### config.mk
export PLATFORM = asap7
export DESIGN_NAME = bcd_display_mux
export DESIGN_NICKNAME = d
export VERILOG_FILES = /design/src/rtl/bcd_display_mux.sv
export SDC_FILE = /design/constraint.sdc
export NUM_CORES = 1
export LEC_CHECK = 0
export BUFFER_PORTS_ARGS = -buffer_cell BUFx2_ASAP7_75t_R
export CORE_AREA = 1 1 8.4 8.6
export CORNER = WC
export DETAILED_ROUTE_END_ITERATION = 8
export DIE_AREA = 0 0 9.4 9.6
export GPL_TIMING_DRIVEN = 1
export PLACE_DENSITY_LB_ADDON = 0.25
export SLEW_MARGIN = 0
export SYNTH_ARGS = -nofsm -noshare
export SYNTH_HDL_FRONTEND = slang
export SYNTH_SLANG_ARGS = --single-unit
### constraint.sdc
# times in ps, capacitances in fF
create_clock -name clk -period 550 [get_ports clk]
set_input_delay 55 -clock clk [delete_from_list [all_inputs] [get_ports clk]]
set_output_delay 55 -clock clk [all_outputs]
set_load 2 [all_outputs]
### src/rtl/bcd_display_mux.sv
// bcd_display_mux: latches a 3-digit packed BCD value on a load strobe and
// time-multiplexes it onto a 3-digit 7-segment display. Leading zeros can be
// blanked, and invalid nibbles are shown as "-" and flagged on bcd_err.
module bcd_display_mux #(
  parameter int REFRESH_CYCLES = 100000,
  parameter bit LZ_BLANK       = 1'b1,
  parameter bit SEG_ACT_LOW    = 1'b1,
  parameter bit AN_ACT_LOW     = 1'b1
) (
  input  logic        clk,
  input  logic        rst_n,
  input  logic [11:0] bcd_in,
  input  logic        load,
  output logic [6:0]  seg,
  output logic [2:0]  an,
  output logic        bcd_err
);

  localparam int          CW      = $clog2(REFRESH_CYCLES);
  localparam logic [CW-1:0] CNT_LAST = CW'(REFRESH_CYCLES - 1);
  localparam logic [6:0]  SEG_OFF = {7{SEG_ACT_LOW}};
  localparam logic [2:0]  AN_OFF  = {3{AN_ACT_LOW}};
  localparam logic [6:0]  SEG_DASH = 7'h40;

  logic [11:0]   shadow_q, shadow_d;
  logic          err_q, err_d;
  logic [CW-1:0] cnt_q, cnt_d;
  logic [1:0]    idx_q, idx_d;
  logic [6:0]    seg_q, seg_d;
  logic [2:0]    an_q, an_d;

  logic [3:0]    dig_hund, dig_tens, dig_ones;
  logic [3:0]    dig_sel;
  logic          blank;
  logic [6:0]    seg_act;
  logic [2:0]    an_act;

  // Active-high segment pattern for one nibble; A..F show a dash.
  function automatic logic [6:0] decode7(input logic [3:0] d);
    logic [6:0] s;
    case (d)
      4'd0:    s = 7'h3F;
      4'd1:    s = 7'h06;
      4'd2:    s = 7'h5B;
      4'd3:    s = 7'h4F;
      4'd4:    s = 7'h66;
      4'd5:    s = 7'h6D;
      4'd6:    s = 7'h7D;
      4'd7:    s = 7'h07;
      4'd8:    s = 7'h7F;
      4'd9:    s = 7'h6F;
      default: s = SEG_DASH;
    endcase
    return s;
  endfunction

  // True when any nibble of a packed 3-digit value is outside 0..9.
  function automatic logic has_bad_nibble(input logic [11:0] v);
    return (v[11:8] > 4'd9) || (v[7:4] > 4'd9) || (v[3:0] > 4'd9);
  endfunction

  // Shadow register and error flag: last load wins, flag tracks the shadow.
  always_comb begin
    shadow_d = shadow_q;
    err_d    = err_q;
    if (load) begin
      shadow_d = bcd_in;
      err_d    = has_bad_nibble(bcd_in);
    end
  end

  // Refresh timer and digit index; independent of load activity.
  always_comb begin
    cnt_d = cnt_q + CW'(1);
    idx_d = idx_q;
    if (cnt_q == CNT_LAST) begin
      cnt_d = '0;
      idx_d = (idx_q == 2'd2) ? 2'd0 : idx_q + 2'd1;
    end
  end

  assign dig_hund = shadow_q[11:8];
  assign dig_tens = shadow_q[7:4];
  assign dig_ones = shadow_q[3:0];

  // Digit select, leading-zero blanking and polarity for the output register.
  // Comparing against zero keeps invalid nibbles from ever being blanked.
  always_comb begin
    dig_sel = dig_ones;
    blank   = 1'b0;
    an_act  = 3'b001;
    case (idx_q)
      2'd1: begin
        dig_sel = dig_tens;
        blank   = LZ_BLANK && (dig_hund == 4'd0) && (dig_tens == 4'd0);
        an_act  = 3'b010;
      end
      2'd2: begin
        dig_sel = dig_hund;
        blank   = LZ_BLANK && (dig_hund == 4'd0);
        an_act  = 3'b100;
      end
      default: begin
        dig_sel = dig_ones;
        blank   = 1'b0;
        an_act  = 3'b001;
      end
    endcase
    seg_act = decode7(dig_sel);
    if (blank) begin
      seg_act = 7'h00;
      an_act  = 3'b000;
    end
    seg_d = SEG_ACT_LOW ? ~seg_act : seg_act;
    an_d  = AN_ACT_LOW  ? ~an_act  : an_act;
  end

  // Shadow value and error flag.
  always_ff @(posedge clk) begin
    if (!rst_n) begin
      shadow_q <= 12'h000;
      err_q    <= 1'b0;
    end else begin
      shadow_q <= shadow_d;
      err_q    <= err_d;
    end
  end

  // Scan timer and digit index.
  always_ff @(posedge clk) begin
    if (!rst_n) begin
      cnt_q <= '0;
      idx_q <= 2'd0;
    end else begin
      cnt_q <= cnt_d;
      idx_q <= idx_d;
    end
  end

  // Registered display outputs, built from the index/shadow of the prior cycle.
  always_ff @(posedge clk) begin
    if (!rst_n) begin
      seg_q <= SEG_OFF;
      an_q  <= AN_OFF;
    end else begin
      seg_q <= seg_d;
      an_q  <= an_d;
    end
  end

  assign seg     = seg_q;
  assign an      = an_q;
  assign bcd_err = err_q;

endmodule

# After elaboration in Yosys (flattened, before gate mapping)
# Memories as Yosys holds them, arrays and structs flattened.
# Index checks and enable logic that the tools add are counted.
# op_classes
mux	6
n_reduce_logical	6
n_bitwise	3
eq_ne	3
order_cmp	3
addsub	2
# op_table
operator	count
17-bit by 1-bit adder with 17-bit output, second input constant	1
17-bit equality test, second input constant	1
4-bit greater-than comparator, second input constant	3
4-bit logical NOT	2
4-bit one-hot mux with 2 select lines	1
7-bit two-way mux	1
7-bit NOT	1
3-bit one-hot mux with 2 select lines	1
3-bit two-way mux	1
3-bit NOT	1
2-bit by 1-bit adder with 2-bit output, second input constant	1
2-bit by 1-bit equality test with 1-bit output, second input constant	1
2-bit equality test, second input constant	1
1-bit logical OR	2
2-bit two-way mux	1
1-bit one-hot mux with 2 select lines	1
2-bit OR reduction	1
1-bit logical AND	1
1-bit NOT	1
# word_totals
output_inout_bits	11
rom_bits	112
mem_count	1
regBits	42
# mem_list
memory	words	width	read_ports	rd_clocked_by_memory_dff	wr	line_no	rtl
(no name shown)	16	7	1	0	0	41	case (d)

# Longest topological paths before layout
# Gate-level depths: netlist (run 1).
# logic_depth
depth_word	5
mapped_depth	6

# Least setup slack after synthesis (run 1)
# No wires, ideal clock.
# synth_path
path_kind	register to register
from	register cnt_q[0]
to	register cnt_q[16]
path_stages_with_launch	7
t_arrival_ps	445.7
n_path_buf	1
period_less_slack_ps	474.9
required_time_ps	520.8
setup_time_ps	29.2
path_slack_ps	75.1
path_cell_list	DFFHQNx1 -> OR5x2 -> OR5x1 -> BUFx6f -> OR4x1 -> OAI21x1 -> AND3x2
# synth_between
elab_chain_len	2
elab_cells_between_ends	3
classes_between	1 x add/sub; 1 x eq/ne; 1 x reduce/logical
# synth_lines
item	line_no	rtl
start, declared	27	logic [CW-1:0] cnt_q, cnt_d;
start signal, assigned	135	cnt_q <= cnt_d;
branches (longest 2 deep; another with 17-bit by 1-bit adder with 17-bit output)	n/a	
# Several ways; the timed one is not identified.
# A chain may end at the register's enable or synchronous reset.

# Final worst setup path (run 1)
# Same ends and word-level chain as after synthesis.

==> flow_summary.json, run 1 <==
{
  "rsz0062_at_grt": "no",
  "max_freq_mhz": 1990,
  "hpwlAfterDp_um": 304,
  "finalHoldViolCount": 0,
  "grt_overflow_total": 0,
  "syn_to_final_growth_pct": 8.16,
  "postCtsSetupBuffers": 0,
  "worst_slew_pin_slew_ps": 207,
  "routed.top_layer": "M5",
  "placed_area_um2": 32.5,
  "syn_inst": 230,
  "cts_resized": 0,
  "die_h_um": 9.60,
  "cap_viol_max_count": 0,
  "ctsHoldBuffers": 0,
  "io_buffers": 25,
  "critPathLaunchType": "flip-flop",
  "core_um2": 53.5,
  "relSlewSlack_pct": 35.4,
  "fin_crit_sh_pct": 91.3,
  "yosys_warnings": 1,
  "dr.pass1.iters": 2,
  "grt_first_pass_wirelength_um": 677,
  "routedWlPerCell_um": 1.33,
  "synth.yosys.seq_area_share_pct": 40.1,
  "worstSetupPathType": "flip-flop to flip-flop",
  "layout.nets": 258,
  "wl_m4_um": 36,
  "outcome": "complete, no violations",
  "m2_length_um": 176,
  "cts_max_path_buffers": 2,
  "ir_drop_uv": 835,
  "synth-seq-cells": 42,
  "diodes": 0,
  "cts.clk_slew.worst_paths_ps": 60,
  "ant_nets": 0,
  "fp-row-count": 27,
  "fin_crit_ps": 502,
  "required_ps": 611,
  "fin_area_um2": 33.0,
  "setup_viol": 0,
  "cts_max_level": 2,
  "fin_skew_ps": 10.6,
  "viasPerCell": 6.21,
  "cts.sinks": 42,
  "routed_wl_um": 396,
  "cts-root-buf": "BUFx2",
  "synth_area_um2": 30.5,
  "gp_congestion": 0.525,
  "synth.avg_cell_area_um2": 0.133,
  "p_leak_nw": 368,
  "fill_cells": 268,
  "setup_tns_ps": 0,
  "mostFrequentLayoutCells": "42 x DFFHQNx1, 33 x BUFx2, 26 x NAND2x1",
  "clock_latency_ps": 82,
  "vias": 1845,
  "drt_iter0_drc": 31,
  "fp.dieW_um": 9.40,
  "drc": 0,
  "first_global_vias": 1624,
  "cp_max_fo": 8,
  "cts_inserted_buffers": 5,
  "synth_cell_type_count": 29,
  "syn-num-nets": 245,
  "grt.total_usage_pct": 5.81,
  "hold_class": "input pin to flip-flop",
  "ios": 26,
  "die_area_um2": 90.2,
  "layout_commonest_cell": "DFFHQNx1",
  "cp.arrival_ps": 563,
  "start_util_pct": 57.0,
  "drv_slew": 0,
  "grt_max_degree": 22,
  "final_layout_size_suffix_gt1_share_pct": 36.2,
  "wl_m3_um": 172,
  "cts_tree": "done",
  "power_density_nw_per_um2": 3940,
  "crit_path_end_kind": "flip-flop"
}
-- sequential cells by signal, summed over array words and instances (netlist names) --
register  cells
bcd_err       1
an            3
seg           7
idx_q         2
shadow_q     12
cnt_q        17
-- layout make-up --
cell class,count,area (µm²),share of cell area (%)
well taps,54,1.57,4.77
multi-input cells,146,15.7,47.6
inverters,20,0.875,2.65
clock inverters,1,0.0729,0.221
flip-flops and latches,42,12.2,37.1
repair buffers,28,2.04,6.18
clock buffers,6,0.481,1.46
-- through the flow --
step	setup WS [ps]	hold WS, ps	power [W]	cells	util (%)
floorplan	75.1	50.3	0.0000975	230	-
CTS	49.3	10.5	0.000131	297	61.7
finish	47.6	12.5	0.000130	297	61.7
global placement	62.5	97.2	0.000100	290	60.6
global route	35.6	5.19	0.000134	297	61.7
detailed placement	59.2	97.6	0.000101	290	60.6
-- synthesized netlist by cell type, drive strengths merged --
cell type  instances  area [µm²]
AND2              13        1.14
AND3              17        1.50
AND4               7       0.714
AO21              11       0.962
AO211              7        1.63
AO222              1       0.175
AOI21              1       0.117
AOI211             4       0.700
AOI22              1       0.146
BUF               22        1.68
DFFHQN            42        12.2
INV               20       0.875
NAND2             26        2.27
NOR2               7       0.612
OA21               6       0.612
OA211             14        1.63
OAI21              6       0.700
OR2                5       0.525
OR3                8       0.700
OR4                5       0.525
OR5                2       0.248
XNOR2              3       0.496
XOR2               2       0.321
-- metal layers --
| metal | vias to the layer above | global-route usage (%) |
|---|---|---|
| M1 | 806 | - |
| M2 | 961 | 13.3 |
| M3 | 63 | 9.97 |
| M4 | 15 | 3.33 |
| M5 | 0 | 2.14 |
| M6 | 0 | 0 |
| M7 | - | 0 |
-- final timing paths --
check	slack [ps]	cells past startpoint	to	start
min	12	2	shadow_q[0]$_SDFFE_PN0P_	bcd_in[0]
max reg2reg	48	5	cnt_q[16]$_SDFF_PP0_	cnt_q[0]$_SDFF_PP0_
min reg2reg	97	2	cnt_q[4]$_SDFF_PP0_	cnt_q[4]$_SDFF_PP0_
max	48	5	cnt_q[16]$_SDFF_PP0_	cnt_q[0]$_SDFF_PP0_
-- where the power goes --
part	switching (W)	internal, W	leakage, nW
registers	0.00000252	0.0000749	118
logic	0.00000903	0.0000108	242
clock network	0.0000220	0.0000105	7.66
-- cells by family after synthesis --
family,synth area share (%)
xor+xnor,2.67
compound gates,21.9
buf+inv,8.36
flops,40.1
simple gates,27.0
-- critical path, stage by stage, from the launching register on --
cell      delay (ps)
DFFHQNx1         112
OR5x2            100
OR5x1            113
OR4x1             89
OAI21x1           25
AND3x2            43
Power figures use the tool's default switching activity.
==> run 2, diff against run 1 <==
Settings changed: PLACE_DENSITY set to 0.79, PLACE_DENSITY_LB_ADDON 0.25 to unset, TNS_END_PERCENT set to 50.
==> run 2 against run 1 <==
  * Worst setup slack gained 3.1 ps
  * Power shrank 1.7%
  * Clock power shrank 6.4%
  * Sequential cell count is the same
  * Global-route usage shrank 0.080 points
  * Via count shrank 2.2%
  * Utilization shrank 0.14 points
  * Non-clock buffer count is the same
  * Final cell count shrank 0.34%
  * Hold slack gained 4.0 ps
==> flow_summary.json, run 2 (synthesis gave the netlist of run 1 again) <==
{
  "cp.arrival_ps": 557,
  "stdcell_count": 296,
  "grt_overflow_total": 0,
  "cts.clk_slew.worst_paths_ps": 54,
  "top_register": "cnt_q",
  "setup_tns_ps": 0,
  "cts_tree": "done",
  "relSlewSlack_pct": 44.9,
  "final-seq-area_um2": 12.2,
  "ctsHoldBuffers": 0,
  "cts-root-buf": "BUFx2",
  "ant_nets": 0,
  "worstHoldEndpoint": "shadow_q[0]$_SDFFE_PN0P_",
  "max_freq_mhz": 2000,
  "grt_first_pass_wirelength_um": 666,
  "cap_viol_max_count": 0,
  "layout_commonest_cell": "DFFHQNx1",
  "routedWlPerCell_um": 1.32,
  "gp_congestion": 0.508,
  "die_h_um": 9.60,
  "rr_startpoint": "cnt_q[0]$_SDFF_PP0_",
  "ir_drop_uv": 1120,
  "required_ps": 608,
  "cts_max_level": 2,
  "fin_skew_ps": 7.58,
  "hold_class": "input pin to flip-flop",
  "mostFrequentLayoutCells": "42 x DFFHQNx1, 33 x BUFx2, 26 x NAND2x1",
  "m2_length_um": 174,
  "fill_cells": 271,
  "fin_area_um2": 33.0,
  "hp-start": "bcd_in[0]",
  "drv_slew": 0,
  "final_layout_size_suffix_gt1_share_pct": 36.0,
  "setup_viol": 0,
  "fin_crit_ps": 499,
  "worst_slew_pin_slew_ps": 176,
  "clock_latency_ps": 79,
  "routed_wl_um": 390,
  "wl_m4_um": 37,
  "dr.pass1.iters": 3,
  "outcome": "complete, no violations",
  "postCtsSetupBuffers": 0,
  "dp.cells": 290,
  "io_buffers": 25,
  "vias": 1804,
  "cts_resized": 0,
  "fp-row-count": 27,
  "critPathLaunchType": "flip-flop",
  "placed_area_um2": 32.5,
  "p_leak_nw": 367,
  "core_um2": 53.5,
  "grt.total_usage_pct": 5.73,
  "r2r_slack_ps": 51,
  "finalHoldViolCount": 0,
  "holdPathStages": 2,
  "fin_crit_sh_pct": 90.8,
  "power_density_nw_per_um2": 3880,
  "hpwlAfterDp_um": 297,
  "ios": 26,
  "die_area_um2": 90.2,
  "fin_util_pct": 61.5,
  "cts_inserted_buffers": 5,
  "cts.sinks": 42,
  "layout.nets": 258,
  "grt_max_degree": 22,
  "crit_path_end_kind": "flip-flop",
  "crit-reg2reg-capture": "cnt_q[16]$_SDFF_PP0_",
  "cp_max_fo": 8,
  "multi_input_area_um2": 15.7,
  "largest_reg_flops": 17,
  "rsz0062_at_grt": "no",
  "drt_iter0_drc": 27,
  "viasPerCell": 6.09,
  "syn_to_final_growth_pct": 7.93,
  "worstSetupPathType": "flip-flop to flip-flop",
  "diodes": 0,
  "wl_m3_um": 171,
  "worst_r2r_path_depth": 5,
  "start_util_pct": 57.0,
  "first_global_vias": 1658,
  "cts_max_path_buffers": 2,
  "drc": 0,
  "fp.dieW_um": 9.40
}
-- run 2: cell count changes in the layout (fill, tap and decap cells not counted) --
cell	delta
INVx3	-1
-- run 2: final cells by class --
cell class                      count  area share (%)
Multi-Input combinational cell    146            47.7
Tap cell                           54            4.78
Clock buffer                        6            1.46
Inverter                           20            2.65
Timing Repair Buffer               28            6.19
Sequential cell                    42            37.2
-- run 2: power breakdown --
group	total [W]	internal, W	switching [W]
Clock	0.0000305	0.00000989	0.0000206
Sequential	0.0000774	0.0000748	0.00000249
Combinational	0.0000200	0.0000107	0.00000906
Total	0.000128	0.0000955	0.0000321
-- run 2: metal layers --
metal  up-vias  part of all wire (%)  GRT usage [%]
M7           -                     0              0
M6           0                     0              0
M5           0                   1.8           1.80
M4          11                   9.5           3.51
M3          57                    44           10.4
M2         932                    45           12.5
M1         804                     -              -
-- run 2: critical path: stages, from the launching register on --
cell	delay, ps
DFFHQNx1	111
OR5x2	99
OR5x1	111
OR4x1	88
OAI21x1	24
AND3x2	43
-- run 2: how the worst max path moves through the flow --
stage                              from                    to  slack [ps]  cells after the start
detailed placement  cnt_q[0]$_SDFF_PP0_  cnt_q[16]$_SDFF_PP0_          58                      5
finish              cnt_q[0]$_SDFF_PP0_  cnt_q[16]$_SDFF_PP0_          51                      5
global placement    cnt_q[0]$_SDFF_PP0_  cnt_q[16]$_SDFF_PP0_          62                      5
CTS                 cnt_q[0]$_SDFF_PP0_  cnt_q[16]$_SDFF_PP0_          50                      5
global route        cnt_q[0]$_SDFF_PP0_  cnt_q[16]$_SDFF_PP0_          36                      5
floorplan           cnt_q[0]$_SDFF_PP0_  cnt_q[16]$_SDFF_PP0_          75                      6
-- run 2: stage by stage --
step	setup WS (ps)	power [W]	hold slack (ps)
2_1_floorplan	75.1	0.0000975	50.3
3_3_place_gp	62.1	0.000100	96.9
3_5_place_dp	57.7	0.000101	97.4
4_1_cts	50.2	0.000129	15.5
5_1_grt	36.4	0.000132	9.97
6_report	50.8	0.000128	16.5
==> run 3, diff against run 2 <==
Settings changed: CORE_AREA 1 1 8.4 8.6 to 1 1 9.5 7.6, DIE_AREA 0 0 9.4 9.6 to 0 0 10.5 8.6, SKIP_LAST_GASP set to 1.
==> run 3 against run 2 <==
  * Non-clock buffer count increased by 1
  * Largest cell class unchanged
  * Critical endpoint unchanged
  * Final cell count decreased by 1.7%
  * Largest power group unchanged
  * Register-to-register slack improved by 3 ps
  * Die area about the same
  * Critical path type unchanged
==> flow_summary.json, run 3 (synthesis gave the netlist of run 1 again) <==
{
  "layout.nets": 259,
  "first_global_vias": 1691,
  "layout_commonest_cell": "DFFHQNx1",
  "grt.total_usage_pct": 5.90,
  "worst-path-buf-inv": 0,
  "crit_path_end_kind": "flip-flop",
  "ir_drop_uv": 976,
  "outcome": "complete, no violations",
  "cts_tree": "done",
  "ios": 26,
  "diodes": 0,
  "seq_power_share_pct": 60.7,
  "hpwlAfterDp_um": 320,
  "crit_chain": "OR5x2 > OR5x1 > OR4x1 > OAI21x1 > AND3x2",
  "start_util_pct": 55.9,
  "setup_viol": 0,
  "crit_slowest_cell": "OR5x1",
  "fin_crit_ps": 496,
  "relSlewSlack_pct": 45.1,
  "core_um2": 54.6,
  "critPathMaxStageDelay_ps": 113,
  "switching_share_pct": 24.8,
  "gp_congestion": 0.515,
  "power_density_nw_per_um2": 3880,
  "largest_reg_flops": 17,
  "fin_area_um2": 32.8,
  "grt_overflow_total": 0,
  "cp.arrival_ps": 558,
  "cts-root-buf": "BUFx2",
  "drv_slew": 0,
  "drc": 0,
  "io_buffers": 25,
  "critPathLaunchType": "flip-flop",
  "worstSetupPathType": "flip-flop to flip-flop",
  "top_register": "cnt_q",
  "syn_to_final_growth_pct": 7.59,
  "cap_viol_max_count": 0,
  "fin_crit_sh_pct": 90.2,
  "routedWlPerCell_um": 1.41,
  "cts.clk_slew.worst_paths_ps": 53,
  "final_layout_size_suffix_gt1_share_pct": 36.2,
  "setup_tns_ps": 0,
  "mostFrequentLayoutCells": "42 x DFFHQNx1, 34 x BUFx2, 26 x NAND2x1",
  "vias": 1819,
  "placed_area_um2": 32.4,
  "cts_resized": 0,
  "rsz0062_at_grt": "no",
  "cts_inserted_buffers": 5,
  "die_h_um": 8.60,
  "required_ps": 611,
  "drt_iter0_drc": 53,
  "cp_max_fo": 8,
  "path_delay_family": "simple AND/OR/NAND/NOR gates",
  "ctsHoldBuffers": 0,
  "grt_max_degree": 22,
  "grt_first_pass_wirelength_um": 712,
  "p_leak_nw": 367,
  "fp-row-count": 24,
  "fp.dieW_um": 10.5,
  "internal_power_w": 0.0000956,
  "hold_class": "input pin to flip-flop",
  "postCtsSetupBuffers": 0,
  "cts.sinks": 42,
  "routed_wl_um": 409,
  "worst_slew_pin_slew_ps": 176,
  "power_frac_comb_pct": 16.0,
  "fin_skew_ps": 8.88,
  "dr.pass1.iters": 3,
  "finalHoldViolCount": 0,
  "fin_util_pct": 60.2,
  "max_freq_mhz": 2010,
  "pwr-share-clk_pct": 23.4,
  "clock_latency_ps": 78,
  "ant_nets": 0,
  "cts_max_path_buffers": 2,
  "die_area_um2": 90.3,
  "cts_max_level": 2,
  "p_sw_w": 0.0000317,
  "viasPerCell": 6.25
}
## run 3: cell types whose count changed in the layout (fill, tap and decap cells not counted), sizes merged
cell,before,now
BUF,34,35
## run 3: per-layer routing
layer / wire [µm] / GRT usage (%)
M5: 6 / 1.48
M2: 188 / 14.7
M7: 0 / 0
M6: 0 / 0
M4: 38 / 2.88
M3: 176 / 9.90
## run 3: worst paths after layout
check             slack (ps)                        to  cells past startpoint                 from
hold / removal            18  shadow_q[0]$_SDFFE_PN0P_                      2            bcd_in[0]
setup reg to reg          54      cnt_q[16]$_SDFF_PP0_                      5  cnt_q[1]$_SDFF_PP0_
setup / recovery          54      cnt_q[16]$_SDFF_PP0_                      5  cnt_q[1]$_SDFF_PP0_
hold reg to reg           97       cnt_q[8]$_SDFF_PP0_                      2  cnt_q[7]$_SDFF_PP0_
## run 3: area by class of cell
type / count / area, µm²
Sequential cell: 42 / 12.2
Inverter: 20 / 0.875
Fill cell: 293 / 21.7
Multi-Input combinational cell: 146 / 15.7
Tap cell: 48 / 1.40
Timing Repair Buffer: 29 / 2.11
Clock buffer: 6 / 0.481
## run 3: power groups by stage
| stage | logic (W) | registers [W] | clock network [W] |
|---|---|---|---|
| detailed placement | 0.0000205 | 0.0000804 | 0 |
| global placement | 0.0000203 | 0.0000803 | 0 |
| floorplan | 0.0000173 | 0.0000802 | 0 |
| global route | 0.0000215 | 0.0000776 | 0.0000319 |
| CTS | 0.0000205 | 0.0000774 | 0.0000303 |
| finish | 0.0000204 | 0.0000774 | 0.0000298 |
## run 3: per-stage QoR
step                hold WS, ps   power, W  setup WS, ps  std cells
finish                     18.0   0.000128          53.7        291
detailed placement         98.1   0.000101          56.8        285
floorplan                  50.3  0.0000975          75.1        230
global placement           96.6   0.000101          60.8        285
CTS                        16.9   0.000128          54.4        291
global route               11.8   0.000131          40.4        291
